## src/rtl/pipe_add_pkg.sv

```systemverilog
// rtl/pipe_add_pkg.sv - shared operation mode encoding for the pipelined adder
package pipe_add_pkg;

    typedef enum logic [1:0] {
        MODE_ADD  = 2'd0,
        MODE_SUB  = 2'd1,
        MODE_SADD = 2'd2,
        MODE_ACC  = 2'd3
    } mode_t;

endpackage

```

## src/rtl/pipe_add_unit_if.sv

```systemverilog
// rtl/pipe_add_unit_if.sv - operand/result handshake bundle for pipe_add_unit
interface pipe_add_unit_if #(
    parameter int WIDTH = 8
) ();
    logic             in_valid;
    logic             in_ready;
    logic [WIDTH-1:0] in0;
    logic [WIDTH-1:0] in1;
    logic [1:0]       mode;
    logic             acc_clear;
    logic             out_valid;
    logic             out_ready;
    logic [WIDTH-1:0] out;
    logic             overflow;

    modport master (
        output in_valid, in0, in1, mode, acc_clear, out_ready,
        input  in_ready, out_valid, out, overflow
    );

    modport slave (
        input  in_valid, in0, in1, mode, acc_clear, out_ready,
        output in_ready, out_valid, out, overflow
    );
endinterface

```

## src/rtl/add_core.sv

```systemverilog
// rtl/add_core.sv - combinational add/sub/saturating-add/accumulate datapath
module add_core
    import pipe_add_pkg::*;
#(
    parameter int WIDTH = 8
) (
    input  logic [WIDTH-1:0] a_i,
    input  logic [WIDTH-1:0] b_i,
    input  mode_t            mode_i,
    input  logic [WIDTH-1:0] base_i,
    output logic [WIDTH-1:0] result_o,
    output logic             overflow_o
);
    logic [WIDTH:0] sum;
    logic [WIDTH:0] diff;
    logic [WIDTH:0] acc_sum;

    always_comb begin
        sum        = {1'b0, a_i} + {1'b0, b_i};
        diff       = {1'b0, a_i} - {1'b0, b_i};
        acc_sum    = {1'b0, base_i} + {1'b0, a_i};
        result_o   = sum[WIDTH-1:0];
        overflow_o = sum[WIDTH];
        case (mode_i)
            MODE_ADD: begin
                result_o   = sum[WIDTH-1:0];
                overflow_o = sum[WIDTH];
            end
            // The extra bit of the widened difference is set exactly when a < b.
            MODE_SUB: begin
                result_o   = diff[WIDTH-1:0];
                overflow_o = diff[WIDTH];
            end
            MODE_SADD: begin
                result_o   = sum[WIDTH] ? {WIDTH{1'b1}} : sum[WIDTH-1:0];
                overflow_o = sum[WIDTH];
            end
            MODE_ACC: begin
                result_o   = acc_sum[WIDTH-1:0];
                overflow_o = acc_sum[WIDTH];
            end
            default: begin
                result_o   = sum[WIDTH-1:0];
                overflow_o = sum[WIDTH];
            end
        endcase
    end
endmodule

```

## src/rtl/pipe_add_unit.sv

```systemverilog
// rtl/pipe_add_unit.sv - STAGES-deep valid/ready adder pipeline with accumulator
module pipe_add_unit
    import pipe_add_pkg::*;
#(
    parameter int WIDTH  = 8,
    parameter int STAGES = 2
) (
    input  logic            clock,
    input  logic            reset,
    pipe_add_unit_if.slave  bus
);
    typedef struct packed {
        logic             valid;
        logic             ovf;
        logic [WIDTH-1:0] data;
    } stage_t;

    stage_t           stage_q [STAGES];
    stage_t           stage_d [STAGES];
    logic [WIDTH-1:0] acc_q;
    logic [WIDTH-1:0] acc_d;
    logic [WIDTH-1:0] acc_base;
    logic [WIDTH-1:0] core_result;
    logic             core_overflow;
    logic             advance;
    logic             accept;
    mode_t            mode;

    assign mode     = mode_t'(bus.mode);
    assign advance  = !stage_q[STAGES-1].valid || bus.out_ready;
    assign accept   = bus.in_valid && advance;
    assign acc_base = bus.acc_clear ? '0 : acc_q;

    add_core #(
        .WIDTH(WIDTH)
    ) u_add_core (
        .a_i        (bus.in0),
        .b_i        (bus.in1),
        .mode_i     (mode),
        .base_i     (acc_base),
        .result_o   (core_result),
        .overflow_o (core_overflow)
    );

    // Data only moves behind a valid bit, so bubbles leave out/overflow at their last result.
    always_comb begin
        stage_d = stage_q;
        if (advance) begin
            stage_d[0].valid = bus.in_valid;
            if (bus.in_valid) begin
                stage_d[0].data = core_result;
                stage_d[0].ovf  = core_overflow;
            end
            for (int i = 1; i < STAGES; i++) begin
                stage_d[i].valid = stage_q[i-1].valid;
                if (stage_q[i-1].valid) begin
                    stage_d[i].data = stage_q[i-1].data;
                    stage_d[i].ovf  = stage_q[i-1].ovf;
                end
            end
        end
    end

    // Updated at acceptance rather than at the output so back-to-back ACC ops chain.
    always_comb begin
        acc_d = acc_q;
        if (accept && mode == MODE_ACC) begin
            acc_d = core_result;
        end else if (bus.acc_clear) begin
            acc_d = '0;
        end
    end

    always_ff @(posedge clock) begin
        if (reset) begin
            for (int i = 0; i < STAGES; i++) begin
                stage_q[i] <= '0;
            end
            acc_q <= '0;
        end else begin
            stage_q <= stage_d;
            acc_q   <= acc_d;
        end
    end

    assign bus.in_ready  = advance;
    assign bus.out_valid = stage_q[STAGES-1].valid;
    assign bus.out       = stage_q[STAGES-1].data;
    assign bus.overflow  = stage_q[STAGES-1].ovf;
endmodule

```

## src/flat_wrapper.sv

```systemverilog
// flat-port wrapper written by rule: the top's interface ports become plain ports
module pipe_add_unit_flat import pipe_add_pkg::*;
#(
    parameter int WIDTH  = 8,
    parameter int STAGES = 2
)
  (clock, reset, bus_in_valid, bus_in0, bus_in1, bus_mode, bus_acc_clear, bus_out_ready, bus_in_ready, bus_out_valid, bus_out, bus_overflow);
  pipe_add_unit_if #(.WIDTH(WIDTH)) bus_i ();
  input  logic clock;
  input  logic reset;
  input wire logic [$bits(bus_i.in_valid)-1:0] bus_in_valid;
  input wire logic [$bits(bus_i.in0)-1:0] bus_in0;
  input wire logic [$bits(bus_i.in1)-1:0] bus_in1;
  input wire logic [$bits(bus_i.mode)-1:0] bus_mode;
  input wire logic [$bits(bus_i.acc_clear)-1:0] bus_acc_clear;
  input wire logic [$bits(bus_i.out_ready)-1:0] bus_out_ready;
  output wire logic [$bits(bus_i.in_ready)-1:0] bus_in_ready;
  output wire logic [$bits(bus_i.out_valid)-1:0] bus_out_valid;
  output wire logic [$bits(bus_i.out)-1:0] bus_out;
  output wire logic [$bits(bus_i.overflow)-1:0] bus_overflow;
  assign bus_i.in_valid = bus_in_valid;
  assign bus_i.in0 = bus_in0;
  assign bus_i.in1 = bus_in1;
  assign bus_i.mode = bus_mode;
  assign bus_i.acc_clear = bus_acc_clear;
  assign bus_i.out_ready = bus_out_ready;
  assign bus_in_ready = bus_i.in_ready;
  assign bus_out_valid = bus_i.out_valid;
  assign bus_out = bus_i.out;
  assign bus_overflow = bus_i.overflow;
  pipe_add_unit #(.WIDTH(WIDTH), .STAGES(STAGES)) u_core (.clock(clock), .reset(reset), .bus(bus_i));
endmodule
```

## config.mk

```make
export PLATFORM = asap7
export DESIGN_NAME = pipe_add_unit_flat
export DESIGN_NICKNAME = d
export VERILOG_FILES = /design/src/rtl/pipe_add_pkg.sv /design/src/rtl/pipe_add_unit_if.sv /design/src/rtl/add_core.sv /design/src/rtl/pipe_add_unit.sv /design/src/flat_wrapper.sv
export SDC_FILE = /design/constraint.sdc
export NUM_CORES = 1
export LEC_CHECK = 0
export BUFFER_PORTS_ARGS = -buffer_cell BUFx3_ASAP7_75t_R
export CORE_ASPECT_RATIO = 1.1
export CORE_MARGIN = 1.2
export CORE_UTILIZATION = 60
export CORNER = BC
export DETAILED_ROUTE_END_ITERATION = 7
export GPL_ROUTABILITY_DRIVEN = 0
export GPL_TIMING_DRIVEN = 0
export PLACE_DENSITY_LB_ADDON = 0.1
export SLEW_MARGIN = 20
export SYNTH_ARGS = -nofsm -noshare
export SYNTH_HDL_FRONTEND = slang
export SYNTH_HIERARCHICAL = 1
export SYNTH_MINIMUM_KEEP_SIZE = 0
export SYNTH_SLANG_ARGS = --single-unit
```

## constraint.sdc

```tcl
# times in ps, capacitances in fF
create_clock -name clock -period 571 [get_ports clock]
set_clock_uncertainty 20 [all_clocks]
set_input_delay 0 -clock clock [delete_from_list [all_inputs] [get_ports clock]]
set_output_delay 0 -clock clock [all_outputs]
set_load 1 [all_outputs]
```

# Word level (Yosys, flattened, before mapping)

Index checks and enable logic that the tools add are counted.

$add $sub $neg: 3
Eq/ne operators: 3
Reductions and logical operators: 8
Multiplexer cells: 5

Operators by type and width:

| cell                                          | number |
|---|---|
| case mux 8 bit (4 select lines)               | 1 |
| 2-to-1 mux 8 bit                              | 3 |
| adder 8 x 8 -> 9 bit                          | 2 |
| subtractor 8 x 8 -> 9 bit                     | 1 |
| == test 2 bit, second input constant          | 2 |
| AND reduction 2 bit                           | 2 |
| case mux 1 bit (3 select lines)               | 1 |
| == test 2 x 1 -> 1 bit, second input constant | 1 |
| logical AND 1 bit                             | 2 |
| zero test 2 bit                               | 1 |
| OR reduction 2 bit                            | 1 |
| zero test 1 bit                               | 1 |
| logical OR 1 bit                              | 1 |

Word-level logic and storage cells: 26
Output and inout bits: 11
Bits of input ports: 23
Register bits after elaboration: 28

# Longest topological paths before layout

Gate-level depths: netlist of run 1.

Depth in word-level cells: 5
Gate-level depth with buffers: 14

# Hierarchy

The synthesis of run 1 kept the hierarchy.

Modules (own cells, without submodules):

| module        | area each (µm²) | cells an instance | times used |
|---|---|---|---|
| pipe_add_unit | 18.342          | 149               | 1 |
| add_core      | 18.254          | 162               | 1 |

# Worst setup path after synthesis of run 1

No wires, ideal clock.

Path type: register -> register
Start: reg u_core.acc_q[0]
End: reg u_core.acc_q[6]
Setup slack: 282.9 ps
Cell stages (with the launch flop): 14
Period minus slack after synthesis: 288.1 ps
Data required time: 537.3 ps
Setup time: 13.7 ps
Data arrival time: 254.3 ps
Buffers on the path: 0
Path through: DFFHQNx1 > NOR2x1 > AND2x2 > FAx1 > INVx1 > MAJx2 > MAJx2 > MAJx2 > OA21x2 > XNOR2x2 > AOI21x1 > INVx1 > OR4x1 > OAI21x1

Cells in the longest elaborated chain, start to end: 4

RTL lines:

| what                            | line                | RTL |
|---|---|---|
| start, declared                 | pipe_add_unit.sv:20 | `logic [WIDTH-1:0] acc_q;` |
| start signal, assigned          | pipe_add_unit.sv:79 | `acc_q <= '0;` |
| start signal, assigned          | pipe_add_unit.sv:82 | `acc_q <= acc_d;` |
| 2-to-1 mux 8 bit                | -                   |  |
| net u_core.acc_base[0]          | pipe_add_unit.sv:22 | `logic [WIDTH-1:0] acc_base;` |
| adder 8 x 8 -> 9 bit            | add_core.sv:21      | `acc_sum = {1'b0, base_i} + {1'b0, a_i};` |
| case mux 8 bit (4 select lines) | add_core.sv:24      | `case (mode_i)` |
| net u_core.core_result[6]       | pipe_add_unit.sv:23 | `logic [WIDTH-1:0] core_result;` |
| 2-to-1 mux 8 bit                | pipe_add_unit.sv:67 | `if (accept && mode == MODE_ACC) begin` |

The timed path passes the listed nets, and every way through them passes these cells.
A chain may end at the register's enable or synchronous reset.

# Final worst setup path of run 1

Start: in bus_acc_clear
End: reg u_core.acc_q[4]

Cells in the longest elaborated chain, start to end: 4

RTL lines:

| what                            | line                | RTL |
|---|---|---|
| start, declared                 | flat_wrapper.sv:15  | `input wire logic [$bits(bus_i.acc_clear)-1:0] bus_acc_clear;` |
| 2-to-1 mux 8 bit                | -                   |  |
| net u_core.acc_base[0]          | pipe_add_unit.sv:22 |  |
| adder 8 x 8 -> 9 bit            | add_core.sv:21      |  |
| case mux 8 bit (4 select lines) | add_core.sv:24      |  |
| net u_core.core_result[4]       | pipe_add_unit.sv:23 |  |
| 2-to-1 mux 8 bit                | pipe_add_unit.sv:67 |  |

The timed path passes the listed nets, and every way through them passes these cells.

==> impl_metrics.xml, run 1 <==
<?xml version="1.0" encoding="UTF-8"?>
<metrics>
  <group name="placement">
    <metric name="standard_cell_area_after_detailed_placement" unit="um2">40.4</metric>
    <metric name="buffer_ports.inserted" unit="">24</metric>
    <metric name="worst_setup_slack_before_clock_tree_synthesis" unit="ps">265</metric>
    <metric name="hpwlAfterDp" unit="um">511</metric>
  </group>
  <group name="logic_synthesis">
    <metric name="asyncSetResetFlopFracSynth" unit="%">0</metric>
    <metric name="syn_inst" unit="">311</metric>
    <metric name="synth_top_flop_cell" unit="">DFFHQNx1</metric>
    <metric name="number_of_flip_flops_and_latches_in_the_synthesized_netlist" unit="">28</metric>
    <metric name="syn-num-nets" unit="">337</metric>
    <metric name="yosysSeqAreaShare" unit="%">22.3</metric>
    <metric name="synthesis.yosys.warnings" unit="">34</metric>
    <metric name="number_of_distinct_library_cells_after_synthesis" unit="">33</metric>
    <metric name="post_synth.cell_area_avg" unit="um2">0.118</metric>
    <metric name="post_synth_instance_area" unit="um2">36.6</metric>
  </group>
  <group name="final_layout">
    <metric name="number_of_fill_cells" unit="">313</metric>
    <metric name="layout.nets" unit="">398</metric>
    <metric name="multi_input_comb_area" unit="um2">24.2</metric>
    <metric name="areaGrowthSynthToFinish" unit="%">17.6</metric>
    <metric name="seqCellArea" unit="um2">8.16</metric>
    <metric name="antenna_cells_inserted" unit="">0</metric>
    <metric name="postLayoutCellArea" unit="um2">43.1</metric>
    <metric name="share_of_post_route_cells_with_drive_strength_above_1" unit="%">50.9</metric>
  </group>
  <group name="timing">
    <metric name="layout_worst_path_cycle_share" unit="%">57.5</metric>
    <metric name="max_slew.worst_pin.slew" unit="ps">47.3</metric>
    <metric name="period_needed" unit="ps">328</metric>
    <metric name="unrepaired_setup_endpoints_after_global_routing" unit="">no</metric>
    <metric name="setup-tns-final" unit="ps">0</metric>
    <metric name="final-max-slew-violation-count" unit="">0</metric>
    <metric name="max-slew-margin-rel" unit="%">85.2</metric>
    <metric name="finalHoldViolations" unit="">0</metric>
    <metric name="max_freq" unit="MHz">3050</metric>
    <metric name="finalWorstSetupSlack" unit="ps">243</metric>
    <metric name="finalSetupViolations" unit="">0</metric>
  </group>
  <group name="clock_network">
    <metric name="cts-htree-levels" unit="">1</metric>
    <metric name="worstSkewPairLatency" unit="ps">39</metric>
    <metric name="cts_made_buffers" unit="">3</metric>
    <metric name="clockRootBuffer" unit="">BUFx2</metric>
    <metric name="cts.path.max_buffers" unit="">2</metric>
    <metric name="cts_resized" unit="">0</metric>
    <metric name="number_of_clock_sinks" unit="">28</metric>
    <metric name="cts.clk_slew.worst_paths" unit="ps">34</metric>
    <metric name="tritoncts_clock_tree" unit="">done</metric>
  </group>
  <group name="floorplan">
    <metric name="dieArea" unit="um2">104</metric>
    <metric name="core" unit="um2">57.9</metric>
    <metric name="die_height" unit="um">10.6</metric>
    <metric name="number_of_i_o_pins" unit="">34</metric>
    <metric name="die_w" unit="um">9.85</metric>
    <metric name="row_count" unit="">29</metric>
    <metric name="initial_core_util" unit="%">63.2</metric>
  </group>
  <group name="power">
    <metric name="p_leak" unit="nW">29.6</metric>
    <metric name="power.ir.vdd_worst" unit="mV">1.15</metric>
    <metric name="p_per_area" unit="mW/mm2">4900</metric>
  </group>
  <group name="route">
    <metric name="drc" unit="">0</metric>
    <metric name="drt_first_iter_violations" unit="">47</metric>
    <metric name="routed_wl" unit="um">662</metric>
    <metric name="drt_pre_antenna_iters" unit="">3</metric>
    <metric name="post_drt_wl_per_cell" unit="um">1.54</metric>
    <metric name="post_drt_via_cell_ratio" unit="">6.45</metric>
    <metric name="ant_nets" unit="">0</metric>
    <metric name="vias" unit="">2768</metric>
  </group>
  <group name="hold_path">
    <metric name="hold_class" unit="">in -&gt; reg</metric>
  </group>
  <group name="worst_setup_path">
    <metric name="critPathLaunchType" unit="">input port</metric>
    <metric name="setup.worst_path.class" unit="">in -&gt; reg</metric>
    <metric name="critical_path.endpoint_type" unit="">register</metric>
    <metric name="arrival" unit="ps">339</metric>
    <metric name="cp_data_required_time" unit="ps">582</metric>
    <metric name="path_max_fanout" unit="">10</metric>
  </group>
  <group name="global_routing">
    <metric name="grt_first_pass_wirelength" unit="um">1130</metric>
    <metric name="grt_overflow" unit="">0</metric>
    <metric name="global_route.usage.total" unit="%">8.01</metric>
    <metric name="largest_net_degree_at_the_start_of_global_routing" unit="">16</metric>
    <metric name="first_global_vias" unit="">2727</metric>
  </group>
  <group name="status">
    <metric name="outcome" unit="">complete, no violations</metric>
  </group>
  <group name="flow_run">
    <metric name="timing.max_cap.violations" unit="">0</metric>
  </group>
</metrics>
[per-stage QoR]
step | hold slack [ps] | cells | power (mW) | utilization [%]
finish | 4.07 | 429 | 0.211 | 74.3
detailed placement | 4.42 | 393 | 0.175 | 69.7
CTS | 0.563 | 428 | 0.210 | 74.2
global placement | 4.08 | 393 | 0.174 | 69.7
global route | 3.50 | 429 | 0.218 | 74.3
floorplan | -12.7 | 311 | 0.162 | -
[registers in the layout (all words and copies together), names as in the netlist]
signal,flops
u_core/acc_q,8
u_core/bus.out_valid,1
u_core/stage_q,10
u_core/bus.overflow,1
u_core/bus.out,8
[cells by family (layout without fill, tap and decap cells)]
family	count (synthesis)	after routing	share of synthesized area (%)
AO/OA/AOI/OAI	74	74	23.6
adder cells (fa/ha/maj)	21	21	8.13
AND/OR/NAND/NOR	86	86	21.1
XOR/XNOR	30	30	13.2
buffers and inverters	72	132	11.6
flip-flops	28	28	22.3
[what timing repair did]
item                      in CTS  in global routing
hold buffers                  31                  1
hold endpoints to repair      23                  1
setup buffers                  0                  0
[report_power, final]
group	leakage [nW]	total [mW]	switching, mW	internal [mW]
logic	24.8	0.0932	0.0404	0.0528
registers	4.54	0.0837	0.00304	0.0806
clock network	0.217	0.0339	0.0225	0.0114
total	29.6	0.211	0.0659	0.145
[cell usage after synthesis, types with 8 or more instances]
master | n | area (um2)
INVx1 | 46 | 2.01
DFFHQNx1 | 28 | 8.16
OA211x2 | 21 | 2.45
BUFx2 | 20 | 1.46
OR3x1 | 20 | 1.75
MAJx2 | 18 | 2.36
NAND2x1 | 15 | 1.31
XNOR2x2 | 15 | 2.41
AO21x1 | 14 | 1.22
NOR2x1 | 14 | 1.22
XOR2x2 | 14 | 2.25
AND2x2 | 13 | 1.14
OAI21x1 | 12 | 1.40
OR4x1 | 10 | 1.02
OR2x2 | 8 | 0.700
[worst max-delay path: stages]
cell and delay [ps]:
BUFx2 10, BUFx2 12, BUFx2 12, BUFx3 11
BUFx2 19, BUFx2 30, NOR2x1 21, AND2x2 23
FAx1 22, INVx1 13, MAJx2 23, MAJx2 22
XOR2x2 24, AND3x1 18, OR3x1 15, INVx1 6
OR4x1 22, BUFx2 15, OAI21x1 5, BUFx2 15
[final timing paths]
path / start / to / depth (start not counted) / slack [ps]
hold / removal: reset / u_core/acc_q[6] / 6 / 4
setup reg to reg: u_core/acc_q[0] / u_core/acc_q[4] / 14 / 259
hold reg to reg: u_core/acc_q[5] / u_core/acc_q[5] / 2 / 29
setup / recovery: bus_acc_clear / u_core/acc_q[4] / 20 / 243
[layer usage]
layer  GRT usage, %  up-vias  wire length, um
M5             2.63        0               27
M7                0        -                0
M2             15.4     1469              229
M3             18.8      120              364
M1                -     1160                -
M4             1.34       19               42
M6                0        0                0
[placed cells by master (no fill, tap or decap), drive strengths merged, types with 4 or more instances in the layout]
cell type	count
AND2	13
AND3	5
AO21	15
AO22	5
AO32	4
BUF	86
DFFHQN	28
INV	46
MAJ	18
NAND2	15
NOR2	15
OA21	6
OA211	21
OAI21	12
OR2	8
OR3	20
OR4	10
XNOR2	16
XOR2	14
[layout make-up]
type	instances	area share [%]
multi-input cells	211	56.1
flip-flops and latches	28	19.0
repair buffers	56	10.3
plain buffers	26	5.22
inverters	46	4.67
well taps	58	3.93
clock buffers	4	0.779
(Power assumes the default switching activity.)
==> run 2, diff against run 1 <==
--- a/config.mk
+++ b/config.mk
@@ -8,7 +8,7 @@
 export BUFFER_PORTS_ARGS = -buffer_cell BUFx3_ASAP7_75t_R
 export CORE_ASPECT_RATIO = 1.1
 export CORE_MARGIN = 1.2
-export CORE_UTILIZATION = 60
+export CORE_UTILIZATION = 53
 export CORNER = BC
 export DETAILED_ROUTE_END_ITERATION = 7
 export GPL_ROUTABILITY_DRIVEN = 0
==> constraint.sdc (replaced) <==
# times in ps, capacitances in fF
create_clock -name clock -period 300 [get_ports clock]
set_clock_uncertainty 20 [all_clocks]
set_input_delay 0 -clock clock [delete_from_list [all_inputs] [get_ports clock]]
set_output_delay 0 -clock clock [all_outputs]
set_load 1 [all_outputs]
==> run 2 against run 1 <==
Against the previous run: sequential power rose by 90%; register-to-register slack got worse by 250 ps; total power up 90%; clock power increased by 92%; die area up 10%; cell area is 0.68% higher; setup slack got worse by 230 ps; flip-flop and latch count stayed put; first-iteration DRC count increased by 6.4%; combinational power is 90% higher; worst hold slack worse by 2.8 ps; critical path type is now reg -> reg; critical endpoint is now u_core/acc_q[6].
==> impl_metrics.xml, run 2 (synthesized netlist as in run 1, its figures left out) <==
<?xml version="1.0" encoding="UTF-8"?>
<metrics>
  <group name="placement">
    <metric name="standard_cell_area_after_detailed_placement" unit="um2">40.5</metric>
    <metric name="hpwlAfterDp" unit="um">496</metric>
    <metric name="buffer_ports.inserted" unit="">24</metric>
  </group>
  <group name="clock_network">
    <metric name="tritoncts_clock_tree" unit="">done</metric>
    <metric name="cts.path.max_buffers" unit="">2</metric>
    <metric name="clockRootBuffer" unit="">BUFx2</metric>
    <metric name="number_of_clock_sinks" unit="">28</metric>
    <metric name="cts-htree-levels" unit="">1</metric>
    <metric name="cts.clk_slew.worst_paths" unit="ps">35</metric>
    <metric name="worstSkewPairLatency" unit="ps">40</metric>
    <metric name="cts_made_buffers" unit="">3</metric>
  </group>
  <group name="route">
    <metric name="drt_pre_antenna_iters" unit="">3</metric>
    <metric name="post_drt_via_cell_ratio" unit="">6.29</metric>
    <metric name="vias" unit="">2730</metric>
    <metric name="drc" unit="">0</metric>
    <metric name="m2_routed_wirelength_after_detailed_routing" unit="um">239</metric>
    <metric name="post_drt_wl_per_cell" unit="um">1.47</metric>
    <metric name="m4_length" unit="um">24</metric>
    <metric name="m3_length" unit="um">353</metric>
    <metric name="ant_nets" unit="">0</metric>
    <metric name="routed_wl" unit="um">639</metric>
    <metric name="drt_first_iter_violations" unit="">50</metric>
  </group>
  <group name="final_layout">
    <metric name="mostFrequentLayoutCell" unit="">BUFx2</metric>
    <metric name="largest-register" unit="">u_core/stage_q</metric>
    <metric name="final_cell_mix" unit="">BUFx2, INVx1, BUFx3, DFFHQNx1, OA211x2</metric>
    <metric name="finish.utilization" unit="%">66.1</metric>
    <metric name="largest_reg_flops" unit="">10</metric>
    <metric name="layout.nets" unit="">399</metric>
    <metric name="postLayoutCellArea" unit="um2">43.3</metric>
    <metric name="share_of_post_route_cells_with_drive_strength_above_1" unit="%">51.1</metric>
    <metric name="areaGrowthSynthToFinish" unit="%">18.4</metric>
    <metric name="antenna_cells_inserted" unit="">0</metric>
  </group>
  <group name="timing">
    <metric name="max-slew-margin-rel" unit="%">85.6</metric>
    <metric name="max_slew.worst_pin.slew" unit="ps">46.1</metric>
    <metric name="finalHoldViolations" unit="">0</metric>
    <metric name="final.hold.worst_slack" unit="ps">1.26</metric>
    <metric name="finalSetupViolations" unit="">0</metric>
    <metric name="period_needed" unit="ps">291</metric>
    <metric name="unrepaired_setup_endpoints_after_global_routing" unit="">yes</metric>
    <metric name="layout_worst_path_cycle_share" unit="%">96.8</metric>
    <metric name="final-max-slew-violation-count" unit="">0</metric>
    <metric name="max_freq" unit="MHz">3440</metric>
  </group>
  <group name="power">
    <metric name="comb_power_share" unit="%">44.0</metric>
    <metric name="p_leak" unit="nW">29.8</metric>
    <metric name="p_sw_share" unit="%">31.2</metric>
    <metric name="power.net_switching" unit="mW">0.125</metric>
    <metric name="power_frac_clock" unit="%">16.3</metric>
    <metric name="p_per_area" unit="mW/mm2">9250</metric>
    <metric name="cellInternalPower" unit="mW">0.276</metric>
    <metric name="seqPwrFrac" unit="%">39.7</metric>
    <metric name="power.total" unit="mW">0.401</metric>
    <metric name="power.ir.vdd_worst" unit="mV">2.07</metric>
  </group>
  <group name="worst_setup_path">
    <metric name="crit_path_top_delay_cell" unit="">DFFHQNx1</metric>
    <metric name="crit_chain" unit="">NOR2x1 -&gt; AND2x4 -&gt; FAx1 -&gt; INVx1 -&gt; MAJx2 -&gt; MAJx2 -&gt; MAJx2 -&gt; OA21x2 -&gt; XNOR2x2 -&gt; AOI21x1 -&gt; INVx1 -&gt; OR4x1 -&gt; OAI21x1</metric>
    <metric name="worstSetupEndpoint" unit="">u_core/acc_q[6]</metric>
    <metric name="worst_r2r_start" unit="">u_core/acc_q[0]</metric>
    <metric name="critPathLaunchType" unit="">register</metric>
    <metric name="path_max_fanout" unit="">2</metric>
    <metric name="crit_path_frequent_cell" unit="">MAJx2</metric>
    <metric name="setup.worst_path.class" unit="">reg -&gt; reg</metric>
    <metric name="arrival" unit="ps">299</metric>
    <metric name="critical_path.endpoint_type" unit="">register</metric>
    <metric name="timing.critical_path.from" unit="">u_core/acc_q[0]</metric>
    <metric name="timing.reg2reg.setup_slack" unit="ps">9</metric>
    <metric name="cpPeakStageDelay" unit="ps">46</metric>
    <metric name="capture_instance_of_the_worst_register_to_register_path" unit="">u_core/acc_q[6]</metric>
    <metric name="r2r.worst_path.cells" unit="">13</metric>
    <metric name="cp_data_required_time" unit="ps">309</metric>
  </group>
  <group name="floorplan">
    <metric name="core" unit="um2">65.5</metric>
    <metric name="dieArea" unit="um2">115</metric>
    <metric name="number_of_i_o_pins" unit="">34</metric>
    <metric name="die_height" unit="um">11.1</metric>
    <metric name="row_count" unit="">31</metric>
    <metric name="initial_core_util" unit="%">55.8</metric>
    <metric name="die_w" unit="um">10.3</metric>
  </group>
  <group name="flow_run">
    <metric name="timing.max_cap.violations" unit="">0</metric>
  </group>
  <group name="global_routing">
    <metric name="first_global_vias" unit="">2677</metric>
    <metric name="largest_net_degree_at_the_start_of_global_routing" unit="">16</metric>
    <metric name="grt_first_pass_wirelength" unit="um">1100</metric>
    <metric name="global_route.usage.total" unit="%">6.92</metric>
    <metric name="grt_overflow" unit="">0</metric>
  </group>
  <group name="hold_path">
    <metric name="worstHoldStart" unit="">bus_in1[7]</metric>
    <metric name="hold_class" unit="">in -&gt; reg</metric>
  </group>
  <group name="status">
    <metric name="outcome" unit="">complete, no violations</metric>
  </group>
</metrics>
## run 2: cell types whose count changed in the layout (fill, tap and decap cells not counted), sizes merged
cell	change
BUF	+1
## run 2: timing repair
| item | 4_1_cts | 5_1_grt |
|---|---|---|
| setup buffers | 1 | 2 |
| resized for setup | 0 | 1 |
| pin swaps | 0 | 8 |
| cloned | 0 | 0 |
| setup endpoints to repair | 1 | 2 |
| hold buffers | 30 | 0 |
| hold endpoints to repair | 23 | 0 |
## run 2: how the worst min path moves through the flow
stage | end | slack [ps] | cells after the start
after global routing | u_core/acc_q[7] | 2 | 6
final | u_core/stage_q[18] | 1 | 4
after CTS | u_core/stage_q[18] | 0.8 | 4
after detailed placement | u_core/acc_q[0] | 4 | 3
after global placement | u_core/acc_q[0] | 4 | 3
after floorplan | u_core/acc_q[2] | -13 | 2
## run 2: layout make-up
class	count	area, um2
Buffer	26	2.25
Clock buffer	4	0.335
Fill cell	389	22.2
Inverter	46	2.01
Multi-Input combinational cell	211	24.2
Sequential cell	28	8.16
Tap cell	62	1.81
Timing Repair Buffer	57	4.55
## run 2: critical path, delay by kind of cell (launching register included)
family                   cells  cell delay (ps)
AO/OA/AOI/OAI                3               35
XOR/XNOR                     1               19
adder cells (fa/ha/maj)      4               80
buffers and inverters        2               16
flip-flops                   1               46
AND/OR/NAND/NOR              3               63
## run 2: layer usage
metal	vias to the layer above	share of wire (%)	global-route usage, %
M7	-	0	0
M6	0	0	0
M5	0	3.3	2.01
M4	17	3.8	1.10
M3	79	55	16.8
M2	1472	37	13.1
M1	1162	-	-
## run 2: through the flow
step | setup WS [ps] | instances | TNS (ps)
after global placement | -6.21 | 397 | -6.21
final | 9.46 | 434 | 0
after CTS | 2.38 | 432 | 0
after detailed placement | -6.94 | 397 | -6.94
after global routing | -0.652 | 434 | -0.652
after floorplan | 11.9 | 311 | 0
## run 2: power groups by stage
stage / clock, mW / combinational, mW / sequential [mW]
after CTS: 0.0648 / 0.176 / 0.159
after floorplan: 0 / 0.144 / 0.164
after global placement: 0 / 0.167 / 0.164
after global routing: 0.0692 / 0.185 / 0.160
final: 0.0652 / 0.177 / 0.159
after detailed placement: 0 / 0.168 / 0.164
